--- src/rtl/darkroom_pkg.sv ---
// Shared constants and types for the darkroom sensor arbiter and its FIFO.
package darkroom_pkg;
    localparam int DEF_NUM_SENSORS = 16;
    localparam int DEF_FIFO_DEPTH  = 32;
    localparam int DATA_W          = 32;
    localparam int IDX_FIELD_W     = 4;
    localparam int PAYLOAD_W       = 28;

    localparam logic [1:0] REG_FIFO   = 2'd0;
    localparam logic [1:0] REG_STATUS = 2'd1;
    localparam logic [1:0] REG_MASK   = 2'd2;
    localparam logic [1:0] REG_NSENS  = 2'd3;

    localparam int STAT_OVF_BIT   = 16;
    localparam int STAT_EMPTY_BIT = 17;
    localparam int STAT_FULL_BIT  = 18;

    typedef enum logic {
        RD_IDLE,
        RD_RESPOND
    } rd_state_t;

    typedef struct packed {
        logic [IDX_FIELD_W-1:0] idx;
        logic [PAYLOAD_W-1:0]   payload;
    } fifo_entry_t;
endpackage

--- src/rtl/darkroom_sync_fifo.sv ---
// Single-clock FIFO with wrapping pointers and an occupancy count one bit wider than the pointers.
module darkroom_sync_fifo #(
    parameter  int DEPTH = 32,
    parameter  int WIDTH = 32,
    localparam int PTR_W = $clog2(DEPTH),
    localparam int CNT_W = PTR_W + 1
) (
    input  logic             clock,
    input  logic             reset,
    input  logic             push,
    input  logic             pop,
    input  logic [WIDTH-1:0] push_data,
    output logic [WIDTH-1:0] pop_data,
    output logic [CNT_W-1:0] count,
    output logic             full,
    output logic             empty
);
    logic [WIDTH-1:0] mem [DEPTH];
    logic [PTR_W-1:0] wr_ptr;
    logic [PTR_W-1:0] rd_ptr;
    logic             do_push;
    logic             do_pop;

    assign full     = (count == CNT_W'(DEPTH));
    assign empty    = (count == '0);
    assign do_push  = push && !full;
    assign do_pop   = pop && !empty;
    assign pop_data = mem[rd_ptr];

    always_ff @(posedge clock) begin
        if (reset) begin
            wr_ptr <= '0;
            rd_ptr <= '0;
            count  <= '0;
        end else begin
            if (do_push) wr_ptr <= wr_ptr + 1'b1;
            if (do_pop)  rd_ptr <= rd_ptr + 1'b1;
            if (do_push && !do_pop)
                count <= count + 1'b1;
            else if (do_pop && !do_push)
                count <= count - 1'b1;
        end
    end

    // Storage needs no reset: the pointers define what is valid.
    always_ff @(posedge clock) begin
        if (do_push) mem[wr_ptr] <= push_data;
    end
endmodule

--- src/rtl/darkroom_sensor_arbiter.sv ---
// Round-robin sensor arbiter feeding a word FIFO that is drained over an Avalon-MM slave.
// Arbiter, register file and read FSM live here; storage is darkroom_sync_fifo.
module darkroom_sensor_arbiter
    import darkroom_pkg::*;
#(
    parameter int NUM_SENSORS = DEF_NUM_SENSORS,
    parameter int FIFO_DEPTH  = DEF_FIFO_DEPTH
) (
    input  logic                          clock,
    input  logic                          reset,
    input  logic [NUM_SENSORS-1:0]        sensor_valid,
    input  logic [NUM_SENSORS*DATA_W-1:0] sensor_data,
    output logic [NUM_SENSORS-1:0]        sensor_ready,
    input  logic [1:0]                    avalon_slave_address,
    input  logic                          avalon_slave_read,
    input  logic                          avalon_slave_write,
    input  logic [DATA_W-1:0]             avalon_slave_writedata,
    output logic [DATA_W-1:0]             avalon_slave_readdata,
    output logic                          avalon_slave_waitrequest
);
    localparam int IDX_W = (NUM_SENSORS > 1) ? $clog2(NUM_SENSORS) : 1;
    localparam int CNT_W = $clog2(FIFO_DEPTH) + 1;

    logic [NUM_SENSORS-1:0] mask;
    logic [NUM_SENSORS-1:0] eligible;
    logic [NUM_SENSORS-1:0] grant_vec;
    logic [IDX_W-1:0]       last_grant;
    logic [IDX_W-1:0]       grant_idx;
    logic [IDX_W-1:0]       cand;
    logic                   grant_hit;
    logic                   ovf;

    rd_state_t              rd_state;
    rd_state_t              rd_state_nxt;
    logic                   capture;
    logic                   waitreq;
    logic                   fifo_pop;
    logic                   pop_pending;
    logic                   wr_en;
    logic [DATA_W-1:0]      rd_value;

    fifo_entry_t            push_entry;
    fifo_entry_t            pop_entry;
    logic [CNT_W-1:0]       fifo_count;
    logic                   fifo_full;
    logic                   fifo_empty;
    logic                   unused_inputs;

    assign eligible      = sensor_valid & mask;
    assign wr_en         = avalon_slave_write && !avalon_slave_read;
    assign unused_inputs = ^{avalon_slave_writedata, sensor_data};

    // Search starts one past the last winner; fifo_full is the registered count, so a pop
    // in this cycle cannot open a grant until the next one.
    always_comb begin
        grant_vec = '0;
        grant_idx = '0;
        grant_hit = 1'b0;
        cand      = '0;
        for (int k = 1; k <= NUM_SENSORS; k++) begin
            cand = IDX_W'((int'(last_grant) + k) % NUM_SENSORS);
            if (!grant_hit && !fifo_full && eligible[cand]) begin
                grant_hit       = 1'b1;
                grant_idx       = cand;
                grant_vec[cand] = 1'b1;
            end
        end
    end

    assign sensor_ready       = reset ? '0 : grant_vec;
    assign push_entry.idx     = IDX_FIELD_W'(grant_idx);
    assign push_entry.payload = sensor_data[DATA_W*int'(grant_idx) +: PAYLOAD_W];

    darkroom_sync_fifo #(
        .DEPTH (FIFO_DEPTH),
        .WIDTH (DATA_W)
    ) u_fifo (
        .clock     (clock),
        .reset     (reset),
        .push      (grant_hit),
        .pop       (fifo_pop),
        .push_data (push_entry),
        .pop_data  (pop_entry),
        .count     (fifo_count),
        .full      (fifo_full),
        .empty     (fifo_empty)
    );

    always_comb begin
        rd_value = '0;
        case (avalon_slave_address)
            REG_FIFO:   rd_value = fifo_empty ? '0 : pop_entry;
            REG_STATUS: begin
                rd_value[CNT_W-1:0]     = fifo_count;
                rd_value[STAT_OVF_BIT]   = ovf;
                rd_value[STAT_EMPTY_BIT] = fifo_empty;
                rd_value[STAT_FULL_BIT]  = fifo_full;
            end
            REG_MASK:   rd_value[NUM_SENSORS-1:0] = mask;
            REG_NSENS:  rd_value = DATA_W'(NUM_SENSORS);
        endcase
    end

    // Data is snapshotted in the stalled cycle; the pop lands in RESPOND.
    always_comb begin
        rd_state_nxt = rd_state;
        waitreq      = 1'b0;
        capture      = 1'b0;
        fifo_pop     = 1'b0;
        case (rd_state)
            RD_IDLE: begin
                if (avalon_slave_read) begin
                    waitreq      = 1'b1;
                    capture      = 1'b1;
                    rd_state_nxt = RD_RESPOND;
                end
            end
            RD_RESPOND: begin
                fifo_pop     = pop_pending;
                rd_state_nxt = RD_IDLE;
            end
        endcase
    end

    assign avalon_slave_waitrequest = waitreq && !reset;

    always_ff @(posedge clock) begin
        if (reset) begin
            rd_state              <= RD_IDLE;
            pop_pending           <= 1'b0;
            avalon_slave_readdata <= '0;
            mask                  <= '1;
            last_grant            <= IDX_W'(NUM_SENSORS - 1);
            ovf                   <= 1'b0;
        end else begin
            rd_state <= rd_state_nxt;
            if (capture) begin
                avalon_slave_readdata <= rd_value;
                pop_pending           <= (avalon_slave_address == REG_FIFO) && !fifo_empty;
            end
            if (grant_hit) last_grant <= grant_idx;
            if (wr_en && avalon_slave_address == REG_MASK)
                mask <= avalon_slave_writedata[NUM_SENSORS-1:0];
            // A fresh overflow wins over a same-cycle clear.
            if (fifo_full && |eligible)
                ovf <= 1'b1;
            else if (wr_en && avalon_slave_address == REG_STATUS && avalon_slave_writedata[STAT_OVF_BIT])
                ovf <= 1'b0;
        end
    end
endmodule

--- config.mk ---
export PLATFORM = ihp-sg13g2
export DESIGN_NAME = darkroom_sensor_arbiter
export DESIGN_NICKNAME = d
export VERILOG_FILES = /design/src/rtl/darkroom_pkg.sv /design/src/rtl/darkroom_sync_fifo.sv /design/src/rtl/darkroom_sensor_arbiter.sv
export SDC_FILE = /design/constraint.sdc
export NUM_CORES = 2
export LEC_CHECK = 0
export ABC_CLOCK_PERIOD_IN_PS = 4700
export BUFFER_PORTS_ARGS = -buffer_cell sg13g2_buf_1
export CAP_MARGIN = 10
export CORE_UTILIZATION = 42
export CTS_CLUSTER_SIZE = 6
export DETAILED_ROUTE_END_ITERATION = 12
export GPL_TIMING_DRIVEN = 0
export PLACE_DENSITY = 0.61
export RECOVER_POWER = 50
export SYNTH_ARGS = -nofsm -noshare
export SYNTH_HDL_FRONTEND = slang
export SYNTH_HIERARCHICAL = 1
export SYNTH_SLANG_ARGS = --single-unit
export TNS_END_PERCENT = 30
--- constraint.sdc ---
create_clock -name clock -period 4.7 [get_ports clock]
set_input_delay 0.47 -clock clock [delete_from_list [all_inputs] [get_ports clock]]
set_output_delay 0.47 -clock clock [all_outputs]
set_load 0.05 [all_outputs]
==> run metrics <==
max-fanout violation count=1; vias in the first global route=47,900; crit path max-delay cell type=nor4_2; Initial Util=roughly 42%; Hold Vio Cnt, Final=0; Req. time, crit path=5.01 ns; antenna-violating nets left=0; Critical path buffers and inverters=18; total congestion overflow=0; most numerous cell in the Yosys netlist=mux2_1; DPL Wire Length=306 mm; first-pass GRT wire length=495 mm; Die Height=553 um; port bufs=532; Worst Path Max Fanout=8; die footprint=roughly 310,000 um^2; Sink Count=roughly 1,100; Seq/Total Area, Yosys=47.8%; Via-to-Cell Ratio=between 6 and 7; CTS H-tree lvls=5; share of the synthesized area in the top cell type=47.8%; kind of cell adding the most delay to the critical path=buffers and inverters; DIE WIDTH=around 550 um; cts hold-fix bufs=0; hold crit path type=in2reg; routed vias=approximately 48,000; R2R Setup Slk=0.15 ns; largest net degree at the start of global routing=17; final worst path period need=4.55 ns; drt first pass iters=5; Hold Path Depth=3; Total Routing Usage GR=roughly 15%; final period utilization=96.8%; share of cells above drive strength 1=a little under an eighth; Placer Congestion=about 0.77; Post-route DRC=0; type of origin of the critical path=register; FMAX=220 MHz; Finished Core Util=52.9%; number of synthesized register bits=1,100; Worst Tran Pin Value=roughly 1.1 ns; CP startpoint=last_grant[0]; launching point of the worst reg2reg path=last_grant[0]; fillcell total=~14,000; area grow syn2layout=24.8%; Stages on worst setup path=30; total CTS buffers=233; Synth cell types=47; CP max stage delay=about 0.66 ns; crit end category=register; total length of routed wires=377 mm; status=finished, violations left; Hold Path End=last_grant[1]; Critical Path AT=4.86 ns; Setup Viol. Count Final=0; YS warnings=4; Cells after Synth=between 4,000 and 5,000; Mean Syn Cell Area=23.9 um^2; Critical R2R Capture=u_fifo/mem[19][15]; Site Rows=136; Final nets=about 7,600; failing checks=max-fanout violations; cell depth of the worst flop-to-flop path=30; Core Region=266,000 um^2; Max clock buf depth=4; Slew HR=56.9%; Synth area leaders=dfrbpq_1, mux2_1, mux4_1, buf_16, nor2_1; Synth Flop Type=dfrbpq_1; clk root buf=buf_16; Max-Cap Viols=0; Finished Cell Area=141,000 um^2; Synth area leader=dfrbpq_1; I/O pin count=615; DP Area=128,000 um^2; antenna violations before repair=8; initial DRC count=4,251; Setup CP Type=reg2reg; Clock Skew=0.0280 ns; n_taps=0; Clk pin slew, worst setup/hold paths=0.03 ns; worst skew pair latency=0.45 ns; Hold Startpoint=reset; synth cell count leaders=mux2_1, dfrbpq_1, nor2_1; Post-Syn Area=about 110,000 um^2; fin. max-slew vios=0; Hold WS=0.253 ns; Fin Setup TNS=0 ns; Routed wire per std cell=53.3 um; CP most frequent cell=buf_8; CTS tree=built
==> cell families after synthesis <==
logic type	count (synthesis)	synth area share, %
AOI/OAI and AO/OA	389	3.51
buffers and inverters	607	9.28
other	2	0.0129
DFF	1100	47.8
and+or+nand+nor	958	7.77
xor gates and xnor gates	12	0.154
muxes	1657	31.5
==> through the flow <==
stage	cells	setup slack, ns
floorplan	5823	1.59
detailed placement	6777	-1.76
global route	7085	-0.0257
CTS	7052	0.000764
global placement	6355	-0.298
finish	7085	0.149
==> worst reg2reg max path: cells and delay by family (launching register included) <==
| kind | cells | stage delay, ns |
|---|---|---|
| buffers and inverters | 18 | 2.07 |
| flip-flops | 1 | 0.17 |
| AND/OR/NAND/NOR | 6 | 1.06 |
| multiplexers | 4 | 0.75 |
| AO/OA/AOI/OAI | 2 | 0.40 |
==> worst max path at each step <==
stage | to | slack, ns
after detailed placement | u_fifo/mem[29][15] | -1.76
after floorplan | u_fifo/mem[15][26] | 1.59
after global placement | u_fifo/mem[24][15] | -0.30
after CTS | u_fifo/mem[24][15] | 0.0008
after global routing | u_fifo/mem[0][15] | -0.03
final | u_fifo/mem[19][15] | 0.15
==> per-layer routing <==
layer   vias to the layer above  share of wire, %  wire length [um]  global-route usage [%]
Metal5                        -              0.39              1480                   0.117
Metal4                      121               9.1             34300                    3.12
Metal3                     2461                45            169000                    25.1
Metal2                    23200                46            172000                    34.6
Metal1                    22100                 -                 -                       -
==> placed cells by master (no fill, tap or decap), types with 87 or more instances in the layout <==
cell | netlist | layout
buf_2 | 102 | 136
a22oi_1 | 100 | 100
tiehi | 2 | 1100
nor2_1 | 420 | 416
buf_16 | 87 | 357
o21ai_1 | 153 | 153
nor4_1 | 89 | 87
nand2_1 | 94 | 89
buf_8 | 116 | 142
buf_1 | 185 | 1113
mux2_1 | 1378 | 1376
dfrbpq_1 | 1100 | 1095
mux4_1 | 275 | 275
==> state kept, by name, indices dropped and copies added (netlist names), named ones only <==
signal                 cells
last_grant                 4
pop_pending                1
ovf                        1
rd_state                   1
u_fifo/count               6
avalon_slave_readdata     32
u_fifo/rd_ptr              5
u_fifo/wr_ptr              5
mask                      16
u_fifo/mem              1024
==> area by class of cell <==
cell class,instances,area [um^2],area share [%]
antenna,2,10.9,0.00773
multi-input combinational,3016,48500,34.5
clock inverter,1,10.9,0.00773
inverter,23,174,0.124
buffer,576,10500,7.47
sequential,1100,53900,38.3
clock buffer,241,10900,7.76
timing repair buffer,1026,8780,6.23
tie,1100,7980,5.67
==> repair_timing <==
action	in CTS	in global routing
pin swaps	26	28
endpoints found under the setup margin	971	593
resized for setup	153	134
gates cloned	0	0
setup buffers	38	39
Power is not shown: default switching activity piles up to over one toggle a cycle in this logic, so the estimate is an artifact.
